$ cat config.mk
export PLATFORM = ihp-sg13g2
export DESIGN_NAME = sdes_round_sequencer
export DESIGN_NICKNAME = d
export VERILOG_FILES = /design/src/rtl/sdes_round_sequencer.sv
export SDC_FILE = /design/constraint.sdc
export NUM_CORES = 1
export LEC_CHECK = 0
export ABC_AREA = 1
export ABC_CLOCK_PERIOD_IN_PS = 2200
export BUFFER_PORTS_ARGS = -buffer_cell sg13g2_buf_1
export CAP_MARGIN = 30
export CORE_MARGIN = 22
export CORE_UTILIZATION = 45
export DETAILED_ROUTE_END_ITERATION = 16
export GPL_ROUTABILITY_DRIVEN = 0
export HOLD_SLACK_MARGIN = 0.15
export PLACE_DENSITY = 0.74
export SLEW_MARGIN = 20
export SYNTH_ARGS = -nofsm -noshare
export SYNTH_HDL_FRONTEND = slang
export SYNTH_SLANG_ARGS = --single-unit
$ cat constraint.sdc
create_clock -name clk -period 2.2 [get_ports clk]
set_clock_uncertainty 0.15 [all_clocks]
set_input_delay 0.11 -clock clk [delete_from_list [all_inputs] [get_ports clk]]
set_output_delay 0.11 -clock clk [all_outputs]
set_load 0.05 [all_outputs]
$ cat src/rtl/sdes_round_sequencer.sv
// Iterative S-DES controller: one Fk datapath shared by both rounds, with key schedule,
// round sequencing and a valid/ready result port with backpressure.
module sdes_round_sequencer #(
   parameter int FK_LATENCY  = 1,
   parameter int COUNT_WIDTH = 16
) (
   input  logic                   clk,
   input  logic                   rst_n,
   input  logic                   inValid,
   output logic                   inReady,
   input  logic [7:0]             inData,
   input  logic [9:0]             inKey,
   input  logic                   inMode,
   output logic                   outValid,
   input  logic                   outReady,
   output logic [7:0]             outData,
   output logic                   busy,
   output logic [COUNT_WIDTH-1:0] opCount
);

   typedef enum logic [2:0] {IDLE, KEY, R1, R2, OUT} seqState_t;

   localparam logic [3:0] WAIT_LAST = 4'(FK_LATENCY - 1);

   // S-box contents, entry {row,col} at bit 2*idx; row = outer bits, col = inner bits
   localparam logic [31:0] S0_TBL = {2'd2, 2'd3, 2'd1, 2'd3, 2'd3, 2'd1, 2'd2, 2'd0,
                                     2'd0, 2'd1, 2'd2, 2'd3, 2'd2, 2'd3, 2'd0, 2'd1};
   localparam logic [31:0] S1_TBL = {2'd3, 2'd0, 2'd1, 2'd2, 2'd0, 2'd1, 2'd0, 2'd3,
                                     2'd3, 2'd1, 2'd0, 2'd2, 2'd3, 2'd2, 2'd1, 2'd0};

   seqState_t                state, nextState;
   logic [7:0]               blockReg;
   logic [9:0]               keyReg;
   logic                     modeReg;
   logic [7:0]               subKey1, subKey2;
   logic [3:0]               waitCnt;
   logic [7:0]               outDataReg;
   logic [COUNT_WIDTH-1:0]   opCountReg;

   // Bit positions below use S-DES numbering: position 1 is the leftmost (MSB) bit
   function automatic logic [9:0] perm10(input logic [9:0] k);
      return {k[7], k[5], k[8], k[3], k[6], k[0], k[9], k[1], k[2], k[4]};
   endfunction

   function automatic logic [7:0] perm8(input logic [9:0] k);
      return {k[4], k[7], k[3], k[6], k[2], k[5], k[0], k[1]};
   endfunction

   function automatic logic [7:0] initPerm(input logic [7:0] d);
      return {d[6], d[2], d[5], d[7], d[4], d[0], d[3], d[1]};
   endfunction

   function automatic logic [7:0] invPerm(input logic [7:0] d);
      return {d[4], d[7], d[5], d[3], d[1], d[6], d[0], d[2]};
   endfunction

   function automatic logic [7:0] expandPerm(input logic [3:0] r);
      return {r[0], r[3], r[2], r[1], r[2], r[1], r[0], r[3]};
   endfunction

   function automatic logic [3:0] perm4(input logic [3:0] v);
      return {v[2], v[0], v[1], v[3]};
   endfunction

   function automatic logic [1:0] sBox(input logic [31:0] tbl, input logic [3:0] x);
      logic [3:0] idx;
      idx = {x[3], x[0], x[2], x[1]};
      return tbl[{idx, 1'b0} +: 2];
   endfunction

   // Key schedule, combinational from the registered key
   logic [9:0] p10Key, ls1Key, ls2Key;
   assign p10Key = perm10(keyReg);
   assign ls1Key = {p10Key[8:5], p10Key[9], p10Key[3:0], p10Key[4]};
   assign ls2Key = {ls1Key[7:5], ls1Key[9:8], ls1Key[2:0], ls1Key[4:3]};

   // Shared Fk datapath; decrypt swaps the order the subkeys are applied
   logic [7:0] roundKey, epXor, fkOut;
   logic [3:0] sOut;
   logic       fkLast, accept;

   always_comb begin
      roundKey = ((state == R1) ^ modeReg) ? subKey1 : subKey2;
      epXor    = expandPerm(blockReg[3:0]) ^ roundKey;
      sOut     = perm4({sBox(S0_TBL, epXor[7:4]), sBox(S1_TBL, epXor[3:0])});
      fkOut    = {blockReg[7:4] ^ sOut, blockReg[3:0]};
   end

   assign fkLast = (waitCnt == WAIT_LAST);
   assign accept = inValid && (state == IDLE);

   always_comb begin
      nextState = state;
      case (state)
         IDLE:    if (accept) nextState = KEY;
         KEY:     nextState = R1;
         R1:      if (fkLast) nextState = R2;
         R2:      if (fkLast) nextState = OUT;
         OUT:     if (outReady) nextState = IDLE;
         default: nextState = IDLE;
      endcase
   end

   always_ff @(posedge clk or negedge rst_n) begin
      if (!rst_n) state <= IDLE;
      else        state <= nextState;
   end

   always_ff @(posedge clk or negedge rst_n) begin
      if (!rst_n) begin
         blockReg   <= '0;
         keyReg     <= '0;
         modeReg    <= 1'b0;
         subKey1    <= '0;
         subKey2    <= '0;
         waitCnt    <= '0;
         outDataReg <= '0;
         opCountReg <= '0;
      end else begin
         case (state)
            IDLE: if (accept) begin
               blockReg <= initPerm(inData);
               keyReg   <= inKey;
               modeReg  <= inMode;
            end
            KEY: begin
               subKey1 <= perm8(ls1Key);
               subKey2 <= perm8(ls2Key);
            end
            R1: if (fkLast) blockReg <= {fkOut[3:0], fkOut[7:4]};
            R2: if (fkLast) begin
               blockReg   <= fkOut;
               outDataReg <= invPerm(fkOut);
            end
            OUT: if (outReady) opCountReg <= opCountReg + 1'b1;
            default: ;
         endcase
         if ((state == R1 || state == R2) && !fkLast) waitCnt <= waitCnt + 4'd1;
         else                                         waitCnt <= '0;
      end
   end

   assign inReady  = (state == IDLE);
   assign busy     = (state != IDLE);
   assign outValid = (state == OUT);
   assign outData  = outDataReg;
   assign opCount  = opCountReg;

endmodule

Word level (Yosys, flattened, before mapping)

Cells that the tools add are included.

Register bits: 66
Input port bits: 23
Logic and storage cells: 52

Add/subtract/negate cells: 2
Equal/unequal tests: 8
Shift operators: 2
Mux-type cells: 11
Bitwise logic cells: 4
Reduce and logical (&&, ||, !) cells: 15

Operator list:

| cell                                                      | count |
|---|---|
| indexed part select 32 x 6 -> 2 bit, first input constant | 2 |
| two-way mux 8 bit                                         | 4 |
| case mux 8 bit (3 select lines)                           | 1 |
| adder 16 x 1 -> 16 bit, second input constant             | 1 |
| case mux 3 bit (5 select lines)                           | 1 |
| two-way mux 3 bit                                         | 4 |
| AND reduction 4 bit                                       | 3 |
| bitwise XOR 8 bit                                         | 1 |
| == test 3 x 2 -> 1 bit, second input constant             | 2 |
| AND reduction 2 bit                                       | 3 |
| nonzero test 3 bit                                        | 2 |
| adder 4 x 1 -> 4 bit, second input constant               | 1 |
| logical NOT 4 bit                                         | 1 |
| two-way mux 4 bit                                         | 1 |
| inequality test 2 x 1 -> 1 bit, second input constant     | 2 |
| inequality test 2 bit, second input constant              | 2 |
| bitwise XOR 4 bit                                         | 1 |
| == test 3 x 1 -> 1 bit, second input constant             | 1 |
| == test 3 bit, second input constant                      | 1 |
| logical NOT 3 bit                                         | 1 |
| logical AND 1 bit                                         | 2 |
| nonzero test 2 bit                                        | 1 |
| logical NOT 1 bit                                         | 1 |
| logical OR 1 bit                                          | 1 |
| 2 further kinds                                           | 2 |

Depth between registers and ports, before layout

Gate-level depths: netlist of the first run.

Word-level depth: 8
Mapped depth: 15

Least setup slack after synthesis of the first run

No wires, ideal clock.

Path kind: reg2reg
From: register state[0]
To: register blockReg[4]
Setup time: 125 ps
Arrival time: 1760 ps
Required time: 1925 ps
Setup slack: 165 ps
Stages on the path, launching flop included: 13
Buffers on the path: 0
Clock period less this slack: 2035 ps
Path through: dfrbpq_1 -> nor2_1 -> nand2_1 -> inv_1 -> nand2b_1 -> nand3_1 -> inv_1 -> nand2_1 -> inv_2 -> nor2_1 -> inv_1 -> nor2_1 -> a21oi_1

RTL lines:

| element                                  | RTL line | text |
|---|---|---|
| from (decl)                              | 31       | `seqState_t state, nextState;` |
| from (signal assigned)                   | 106      | `else state <= nextState;` |
| logical NOT 3 bit (*)                    | -        |  |
| net inReady                              | 10       | `output logic inReady,` |
| logical AND 1 bit                        | 90       | `assign accept = inValid && (state == IDLE);` |
| inequality test 2 x 1 -> 1 bit (no line) | -        |  |
| AND reduction 4 bit (no line)            | -        |  |
| to (signal assigned)                     | 122      | `blockReg <= initPerm(inData);` |
| to (signal assigned)                     | 130      | `R1: if (fkLast) blockReg <= {fkOut[3:0], fkOut[7:4]};` |
| to (signal assigned)                     | 132      | `blockReg <= fkOut;` |
| to (decl)                                | 32       | `logic [7:0] blockReg;` |

The timed path passes the listed nets; every way through them passes the cells marked *. The select of a mux whose other input is x is not followed.
A chain may end at the register's enable or synchronous reset.

Worst setup path in the final report of the first run

From: register state[0]
To: register modeReg

Word-level cells in the longest chain between the ends: 3

Ends and longest elaborated chain:

| element                           | RTL line | text |
|---|---|---|
| logical NOT 3 bit (*)             | 90, 120  |  |
| logical AND 1 bit                 | 90       |  |
| AND reduction 2 bit (no line) (*) | -        |  |
| to (signal assigned)              | 124      | `modeReg <= inMode;` |
| to (decl)                         | 34       | `logic modeReg;` |

Every way passes the cells marked *; elsewhere a longest branch is shown, timed or not.

==> results.sh, run 1 <==
export IMPL_outcome="finished, violations left"
export IMPL_failed_checks="fanout limit"
export IMPL_htreeDepth=4
export IMPL_ys_ff_latch=60
export IMPL_p_leak_nw=337
export IMPL_yosysMostFrequentCell="nand2_1"
export IMPL_critPathTopFamily="buffers and inverters"
export IMPL_ant_nets=0
export IMPL_area_delta_synth_final_pct=27.7
export IMPL_slew_headroom_pct=90.0
export IMPL_slew_viol_final=0
export IMPL_root_buffer="buf_4"
export IMPL_rows=28
export IMPL_clkLatencyLatePin_ns=0.34
export IMPL_yosysWarnings=1
export IMPL_tns_ns=0
export IMPL_via_count=2684
export IMPL_drt_initial_drc_count=138
export IMPL_yosys_top_cells_area="dfrbpq_1, nand2_1, nand3_1, nor2_1, a21oi_1"
export IMPL_grt_pass1_vias=2737
export IMPL_critPathMaxStageDelay_ns=0.38
export IMPL_post_synth_num_cell_types=22
export IMPL_cp_startpoint="state[0]"
export IMPL_routedLengthmetal2_um=5430
export IMPL_wl_metal3_um=4400
export IMPL_die_h_um=154
export IMPL_netlist_top_cells_count="nand2_1, dfrbpq_1, nand3_1"
export IMPL_ir_drop_mv=10.2
export IMPL_fp_dieW_um=154
export IMPL_placed_area_um2=5930
export IMPL_drv_fanout=1
export IMPL_setup_violations=0
export IMPL_cp_end_kind="flip-flop"
export IMPL_crit_chain="nor2_2, nand2_1, inv_1, nand2_1, buf_1, nor2_1, dlygate4sd3_1, a21oi_1, dlygate4sd3_1"
export IMPL_finalHoldViolations=0
export IMPL_route_metal4_wl_um=82
export IMPL_route_detailed_drc=0
export IMPL_finalCriticalPeriod_ns=1.99
export IMPL_antenna_found_initial=0
export IMPL_start_util_pct=46.9
export IMPL_netlist_top_cell_by_area="dfrbpq_1"
export IMPL_crit_required_ns=2.27
export IMPL_fmax_ghz=0.502
export IMPL_crit_cells=9
export IMPL_drive_gt1_share_pct=5.54
export IMPL_grt_max_degree=17
export IMPL_tritoncts="done"
export IMPL_crit_path_end="modeReg"
export IMPL_yosysSeqAreaShare_pct=53.9
export IMPL_grt_setup_unrepaired="no"
export IMPL_r2r_setup_slack_ns=0.21
export IMPL_via_per_inst=5.51
export IMPL_max_cap_violations=0
export IMPL_drtPass1Iterations=4
export IMPL_cp_start_kind="flip-flop"
export IMPL_cts_buffers=17
export IMPL_worst_path_buf_inv=4
export IMPL_crit_fanout=7
export IMPL_io_buffers=49
export IMPL_reg2reg_from="state[0]"
export IMPL_grt_ovfl_total=0
export IMPL_r2r_cells=9
export IMPL_setup_worst_path_class="flip-flop to flip-flop"
export IMPL_synth_cells=363
export IMPL_groute_usage_overall_pct=6.00
export IMPL_clkSinkCount=60
export IMPL_tightest_slew_ns=0.250
export IMPL_cp_arrival_ns=2.06
export IMPL_clk_path_buf_depth=2
export IMPL_routedWlPerCell_um=20.4
export IMPL_powerDensity_nw_per_um2=705
export IMPL_antenna_cells=0
export IMPL_routed_wl_um=9920
export IMPL_synth_top_area_share_pct=53.9
export IMPL_layout_nets=508
export IMPL_taps=0
export IMPL_fin_area_um2=6970
export IMPL_crit_slowest_cell="dlygate4sd3_1"
export IMPL_p_total_w=0.00491
export IMPL_synth_net_count=386
export IMPL_fp_coreArea_um2=11600
export IMPL_hp_class="flip-flop to flip-flop"
export IMPL_syn_area_um2=5460
export IMPL_dp_hpwl_um=7650
export IMPL_die_area_um2=23700
export IMPL_cts_clk_slew_worst_paths_ns=0.03
export IMPL_synthFlopType="dfrbpq_1"
export IMPL_ios=50
export IMPL_reg2reg_to="modeReg"
export IMPL_period_share_pct=90.6
export IMPL_syn_avg_cell_area_um2=15.0
export IMPL_grt_pass1_wl_um=16200
[worst register-to-register path, delay by kind of cell, from the launching register on]
| kind | cells | stage delay (ns) |
|---|---|---|
| buf+inv | 4 | 1.02 |
| simple gates | 4 | 0.45 |
| flops | 1 | 0.22 |
| compound gates | 1 | 0.04 |
[per-stage QoR]
| stage | utilization, % | setup WS [ns] | hold slack [ns] | instances |
|---|---|---|---|---|
| after floorplan | - | 0.165 | 0.0570 | 363 |
| after global placement | 51.0 | 0.360 | 0.109 | 428 |
| after detailed placement | 51.0 | 0.309 | 0.110 | 428 |
| after CTS | 59.8 | 0.124 | 0.151 | 487 |
| after global routing | 59.9 | 0.0397 | 0.157 | 487 |
| final | 59.9 | 0.206 | 0.145 | 487 |
[final cells by class]
type                            instances  area, µm²
Inverter                               46        252
Clock buffer                           17        392
Timing Repair Buffer                  107       1120
Sequential cell                        60       2940
Clock inverter                          4       21.8
Fill cell                             620       4670
Multi-Input combinational cell        253       2240
[per-layer routing]
metal	share of wire, %	track usage, %	up-vias
Metal1	-	-	1479
Metal2	55	14.8	1177
Metal3	44	9.74	28
Metal4	0.83	0	0
Metal5	0	0	-
[placed cells by master (no fill, tap or decap)]
master,instances
a21oi_1,27
nand2_2,3
nor2_1,35
xor2_1,4
dfrbpq_1,60
xnor2_1,9
nand4_1,1
nor2b_2,1
buf_1,69
mux2_1,3
dlygate4sd3_1,38
nand2_1,81
nor2_2,3
nor3_2,2
nor3_1,3
nor2b_1,2
o21ai_1,18
nand3_1,49
inv_1,49
a221oi_1,4
buf_4,1
nand3b_1,1
buf_8,16
inv_2,1
nand2b_1,7
[power by group]
part / internal, W / switching (W)
combinational: 0.000701 / 0.00117
clock: 0.000553 / 0.000309
sequential: 0.00201 / 0.000165
[worst min path at each step]
stage / slack (ns) / start / end / cells past startpoint
CTS: 0.15 / keyReg[3] / keyReg[3] / 2
global route: 0.16 / inKey[3] / keyReg[3] / 4
floorplan: 0.06 / rst_n / blockReg[0] / 0
finish: 0.15 / keyReg[3] / keyReg[3] / 2
global placement: 0.11 / waitCnt[0] / waitCnt[0] / 1
detailed placement: 0.11 / waitCnt[0] / waitCnt[0] / 1
[cells by family after synthesis]
group | synth area share (%)
AND/OR/NAND/NOR | 28.0
AO/OA/AOI/OAI | 8.55
XOR/XNOR | 3.46
flip-flops | 53.9
buffers and inverters | 5.15
multiplexers | 0.998
[sequential cells by signal (all words and copies together) (netlist names)]
| signal | cells |
|---|---|
| blockReg | 8 |
| waitCnt | 4 |
| opCount | 16 |
| state | 3 |
| subKey1 | 7 |
| subKey2 | 3 |
| keyReg | 10 |
| modeReg | 1 |
| outData | 8 |
[repair_timing]
action / CTS / global route
resized for setup: 0 / 1
hold buffers: 38 / 0
setup endpoints to repair: 0 / 1
setup buffers: 0 / 0
hold endpoints to repair: 50 / 0
Power figures use the tool's default switching activity.
==> inputs of run 2 (changes only) <==
--- a/config.mk
+++ b/config.mk
@@ -15,6 +15,7 @@
 export GPL_ROUTABILITY_DRIVEN = 0
 export HOLD_SLACK_MARGIN = 0.15
 export PLACE_DENSITY = 0.74
+export REMOVE_ABC_BUFFERS = 1
 export SLEW_MARGIN = 20
 export SYNTH_ARGS = -nofsm -noshare
 export SYNTH_HDL_FRONTEND = slang
==> run 2 against run 1 <==
  * Critical endpoint unchanged
  * Core utilization rose by 0.37 points
  * Critical path type unchanged
  * Largest cell class unchanged
  * Clock power rose by 2%
  * Sequential share of layout area fell by 0.26 points
  * Count of clock-buffer cells in the layout did not move
  * Highest routed layer unchanged
  * Largest power group unchanged
  * The flow still finishes with violations (fanout limit)
  * Final cell count rose by 0.21%
  * Register-to-register slack improved by 0.07 ns
==> results.sh, run 2 (same netlist as run 1, synthesis figures left out) <==
export IMPL_outcome="finished, violations left"
export IMPL_failed_checks="fanout limit"
export IMPL_fin_area_um2=7010
export IMPL_cp_arrival_ns=1.99
export IMPL_post_route_util_pct=60.2
export IMPL_crit_required_ns=2.27
export IMPL_routed_wl_um=10200
export IMPL_period_share_pct=87.4
export IMPL_finalHoldViolations=0
export IMPL_routedWlPerCell_um=20.9
export IMPL_drt_initial_drc_count=146
export IMPL_p_leak_nw=331
export IMPL_r2r_setup_slack_ns=0.28
export IMPL_slew_headroom_pct=87.0
export IMPL_whs_ns=0.148
export IMPL_grt_pass1_vias=2796
export IMPL_taps=0
export IMPL_tightest_slew_ns=0.325
export IMPL_start_util_pct=46.9
export IMPL_setup_worst_path_class="flip-flop to flip-flop"
export IMPL_hold_path_cell_count=2
export IMPL_final_cell_mix="nand2_1, buf_1, dfrbpq_1, inv_1, nand3_1"
export IMPL_grt_pass1_wl_um=16600
export IMPL_root_buffer="buf_4"
export IMPL_grt_ovfl_total=0
export IMPL_via_count=2716
export IMPL_cp_start_kind="flip-flop"
export IMPL_ant_nets=0
export IMPL_area_delta_synth_final_pct=28.5
export IMPL_clkSinkCount=60
export IMPL_fp_dieW_um=154
export IMPL_setup_violations=0
export IMPL_route_detailed_drc=0
export IMPL_critPathMaxStageDelay_ns=0.39
export IMPL_worst_path_buf_inv=3
export IMPL_grt_setup_unrepaired="no"
export IMPL_fillCellCount=628
export IMPL_dp_hpwl_um=7560
export IMPL_drive_gt1_share_pct=5.94
export IMPL_placed_area_um2=5940
export IMPL_crit_chain="nor2_1, nand2_1, inv_1, nand2_2, nor2_1, dlygate4sd3_1, a21oi_1, dlygate4sd3_1"
export IMPL_fp_coreArea_um2=11600
export IMPL_grt_use_metal4_pct=0.0583
export IMPL_hp_class="flip-flop to flip-flop"
export IMPL_grt_busiest_layer="Metal2"
export IMPL_grt_use_metal2_pct=15.7
export IMPL_reg2reg_to="modeReg"
export IMPL_ir_drop_mv=12.4
export IMPL_slew_viol_final=0
export IMPL_holdPathEnd="subKey1[3]"
export IMPL_reg2reg_from="state[0]"
export IMPL_drtPass1Iterations=4
export IMPL_max_cap_violations=0
export IMPL_powerDensity_nw_per_um2=704
export IMPL_cts_clk_slew_worst_paths_ns=0.03
export IMPL_largest_reg_flops=16
export IMPL_grt_max_degree=17
export IMPL_layout_nets=509
export IMPL_groute_usage_overall_pct=6.23
export IMPL_drv_fanout=1
export IMPL_r2r_cells=8
export IMPL_finalCriticalPeriod_ns=1.92
export IMPL_final_common_cell="nand2_1"
export IMPL_antenna_cells=0
export IMPL_crit_slowest_cell="dlygate4sd3_1"
export IMPL_clkLatencyLatePin_ns=0.33
export IMPL_clk_path_buf_depth=2
export IMPL_p_total_w=0.00493
export IMPL_crit_fanout=8
export IMPL_rows=28
export IMPL_ios=50
export IMPL_min_from="keyReg[2]"
export IMPL_use_metal3_pct=9.84
export IMPL_die_area_um2=23700
export IMPL_htreeDepth=4
export IMPL_critPathTopFamily="buffers and inverters"
export IMPL_fmax_ghz=0.520
export IMPL_cts_buffers=17
export IMPL_io_buffers=49
export IMPL_antenna_found_initial=0
export IMPL_tns_ns=0
export IMPL_die_h_um=154
export IMPL_via_per_inst=5.57
export IMPL_cp_startpoint="state[0]"
export IMPL_tritoncts="done"
export IMPL_cp_end_kind="flip-flop"
[run 2: cell count changes in the layout (fill, tap and decap cells not counted), sizes merged]
cell,change
buf,-1
dlygate4sd3,+2
[run 2: area by class of cell]
type	instances	area (µm²)	area share, %
clock buffer	17	392	5.59
sequential	60	2940	41.9
clock inverter	4	21.8	0.311
inverter	46	252	3.60
multi-input combinational	253	2240	31.9
timing repair buffer	108	1160	16.6
[run 2: layer usage]
layer	up-vias	wire [µm]	part of all wire, %
Metal5	-	0	0
Metal1	1477	-	-
Metal3	44	4490	44
Metal2	1195	5490	54
Metal4	0	210	2.1
[run 2: worst max path at each step]
stage / to / slack [ns] / cells after the start
2_1_floorplan: blockReg[4] / 0.16 / 12
3_3_place_gp: opCount[15] / 0.39 / 11
3_5_place_dp: opCount[15] / 0.34 / 11
4_1_cts: keyReg[1] / 0.18 / 8
5_1_grt: opCount[15] / 0.04 / 12
6_report: modeReg / 0.28 / 8
[run 2: repair_timing]
action | in CTS | in global routing
endpoints found under the setup margin | 0 | 1
setup buffers | 0 | 0
hold buffers | 40 | 0
resized for setup | 0 | 1
hold endpoints to repair | 45 | 0
[run 2: power breakdown]
group          internal (W)  switching [W]
logic              0.000694        0.00119
clock network      0.000553       0.000322
registers           0.00201       0.000160
[run 2: metrics by stage]
stage	cells	setup WS, ns
floorplan	359	0.165
global placement	427	0.385
detailed placement	427	0.341
CTS	488	0.178
global route	488	0.0448
finish	488	0.277
[run 2: worst reg2reg max path, stage delays in order (launching register included)]
cell           delay, ns
dfrbpq_1            0.21
nor2_1              0.20
nand2_1             0.12
inv_1               0.09
nand2_2             0.16
nor2_1              0.09
dlygate4sd3_1       0.39
a21oi_1             0.03
dlygate4sd3_1       0.38
==> inputs of run 3 (changes only) <==
--- a/config.mk
+++ b/config.mk
@@ -14,7 +14,7 @@
 export DETAILED_ROUTE_END_ITERATION = 16
 export GPL_ROUTABILITY_DRIVEN = 0
 export HOLD_SLACK_MARGIN = 0.15
-export PLACE_DENSITY = 0.74
+export PLACE_DENSITY = 0.68
 export REMOVE_ABC_BUFFERS = 1
 export SLEW_MARGIN = 20
 export SYNTH_ARGS = -nofsm -noshare
==> run 3 against run 2 <==
  * The run still ends with fanout limit unresolved
  * Via count about the same
  * Sequential power about the same
  * Global-route usage is 0.16 points lower
  * Total power down 0.57%
  * Critical path type unchanged
  * Critical endpoint is now keyReg[5]
  * Largest power group unchanged
==> results.sh, run 3 (same netlist as run 1, synthesis figures left out) <==
export IMPL_tns_ns=0
export IMPL_cp_end_kind="flip-flop"
export IMPL_fmax_ghz=0.491
export IMPL_outcome="finished, violations left"
export IMPL_drv_fanout=1
export IMPL_tightest_slew_ns=0.251
export IMPL_ant_nets=0
export IMPL_antenna_cells=0
export IMPL_crit_slowest_cell="dlygate4sd3_1"
export IMPL_ios=50
export IMPL_rows=28
export IMPL_clk_path_buf_depth=2
export IMPL_routedWlPerCell_um=20.6
export IMPL_placedCellCount=429
export IMPL_hp_class="flip-flop to flip-flop"
export IMPL_route_detailed_drc=0
export IMPL_post_place_ws_ns=0.316
export IMPL_tritoncts="done"
export IMPL_grt_pass1_wl_um=16500
export IMPL_p_total_w=0.00490
export IMPL_taps=0
export IMPL_crit_path_end="keyReg[5]"
export IMPL_grt_setup_unrepaired="no"
export IMPL_cp_start_kind="flip-flop"
export IMPL_timing_final_ws_setup_ns=0.164
export IMPL_cp_arrival_ns=2.10
export IMPL_routed_wl_um=10100
export IMPL_drtPass1Iterations=4
export IMPL_grt_max_degree=17
export IMPL_cts_buffers=17
export IMPL_grt_ovfl_total=0
export IMPL_final_cell_mix="nand2_1, buf_1, dfrbpq_1, inv_1, nand3_1"
export IMPL_htreeDepth=4
export IMPL_drt_initial_drc_count=109
export IMPL_post_route_util_pct=60.2
export IMPL_fp_dieW_um=154
export IMPL_critPathMaxStageDelay_ns=0.39
export IMPL_grt_pass1_vias=2759
export IMPL_final_common_cell="nand2_1"
export IMPL_crit_chain="nor2_1, nand2_1, inv_1, nand2_2, buf_1, nor2_1, dlygate4sd3_1, a21oi_1, dlygate4sd3_1"
export IMPL_stdcell_count=490
export IMPL_period_share_pct=92.5
export IMPL_cp_startpoint="state[0]"
export IMPL_slew_headroom_pct=90.0
export IMPL_clkLatencyLatePin_ns=0.33
export IMPL_dp_hpwl_um=7560
export IMPL_routedLengthmetal2_um=5460
export IMPL_start_util_pct=46.9
export IMPL_slew_viol_final=0
export IMPL_crit_fanout=6
export IMPL_area_delta_synth_final_pct=28.4
export IMPL_via_count=2715
export IMPL_max_cap_violations=0
export IMPL_r2r_setup_slack_ns=0.16
export IMPL_root_buffer="buf_4"
export IMPL_groute_usage_overall_pct=6.07
export IMPL_failed_checks="fanout limit"
export IMPL_finalCriticalPeriod_ns=2.04
export IMPL_via_per_inst=5.54
export IMPL_layout_nets=511
export IMPL_io_buffers=49
export IMPL_drive_gt1_share_pct=5.51
export IMPL_clkSinkCount=60
export IMPL_route_metal4_wl_um=200
export IMPL_p_leak_nw=329
export IMPL_powerDensity_nw_per_um2=700
export IMPL_setup_violations=0
export IMPL_ir_drop_mv=9.78
export IMPL_crit_required_ns=2.26
export IMPL_largest_reg_flops=16
export IMPL_die_area_um2=23700
export IMPL_finalHoldViolations=0
export IMPL_r2r_cells=9
export IMPL_fp_coreArea_um2=11600
export IMPL_die_h_um=154
export IMPL_wl_metal3_um=4420
export IMPL_reg2reg_from="state[0]"
export IMPL_cts_clk_slew_worst_paths_ns=0.03
export IMPL_reg2reg_to="keyReg[5]"
export IMPL_setup_worst_path_class="flip-flop to flip-flop"
export IMPL_antenna_found_initial=0
run 3: changes by cell type in the layout (fill, tap and decap cells not counted):
cell	delta
buf_1	+4
buf_2	-1
buf_8	-1
run 3: metrics by stage:
step,hold slack (ns),instance area [µm²]
after floorplan,0.0570,5430
after global placement,0.107,5930
after detailed placement,0.111,5930
after CTS,0.150,7000
after global routing,0.157,7010
final,0.142,7010
run 3: worst min path at each step:
stage,from,end,slack [ns],cells after the start
finish,outData[0],outData[0],0.14,2
global route,inKey[0],keyReg[0],0.16,4
CTS,keyReg[0],keyReg[0],0.15,2
detailed placement,waitCnt[0],waitCnt[0],0.11,1
global placement,waitCnt[0],waitCnt[0],0.11,1
floorplan,rst_n,blockReg[0],0.06,0
run 3: power breakdown:
group,total (W),switching (W),internal (W)
Combinational,0.00186,0.00117,0.000690
Clock,0.000869,0.000316,0.000552
Sequential,0.00217,0.000160,0.00201
run 3: routing by layer:
metal / global-route usage, % / share of wire [%]
Metal5: 0 / 0
Metal3: 9.62 / 44
Metal4: 0.0194 / 2.0
Metal2: 15.3 / 54
run 3: critical path: cells and delay by family (launching register included):
kind            cells  cell delay, ns
compound gates      1            0.04
simple gates        4            0.51
flops               1            0.21
buf+inv             4            1.01
run 3: repair_timing:
action                     in CTS  in global routing
setup buffers                   0                  0
setup endpoints to repair       0                  1
resized for setup               0                  1
hold buffers                   40                  0
hold endpoints to repair       44                  0
run 3: area by class of cell:
type                            count  area (µm²)
Timing Repair Buffer              110        1160
Fill cell                         639        4630
Clock inverter                      4        21.8
Inverter                           46         252
Sequential cell                    60        2940
Clock buffer                       17         392
Multi-Input combinational cell    253        2240
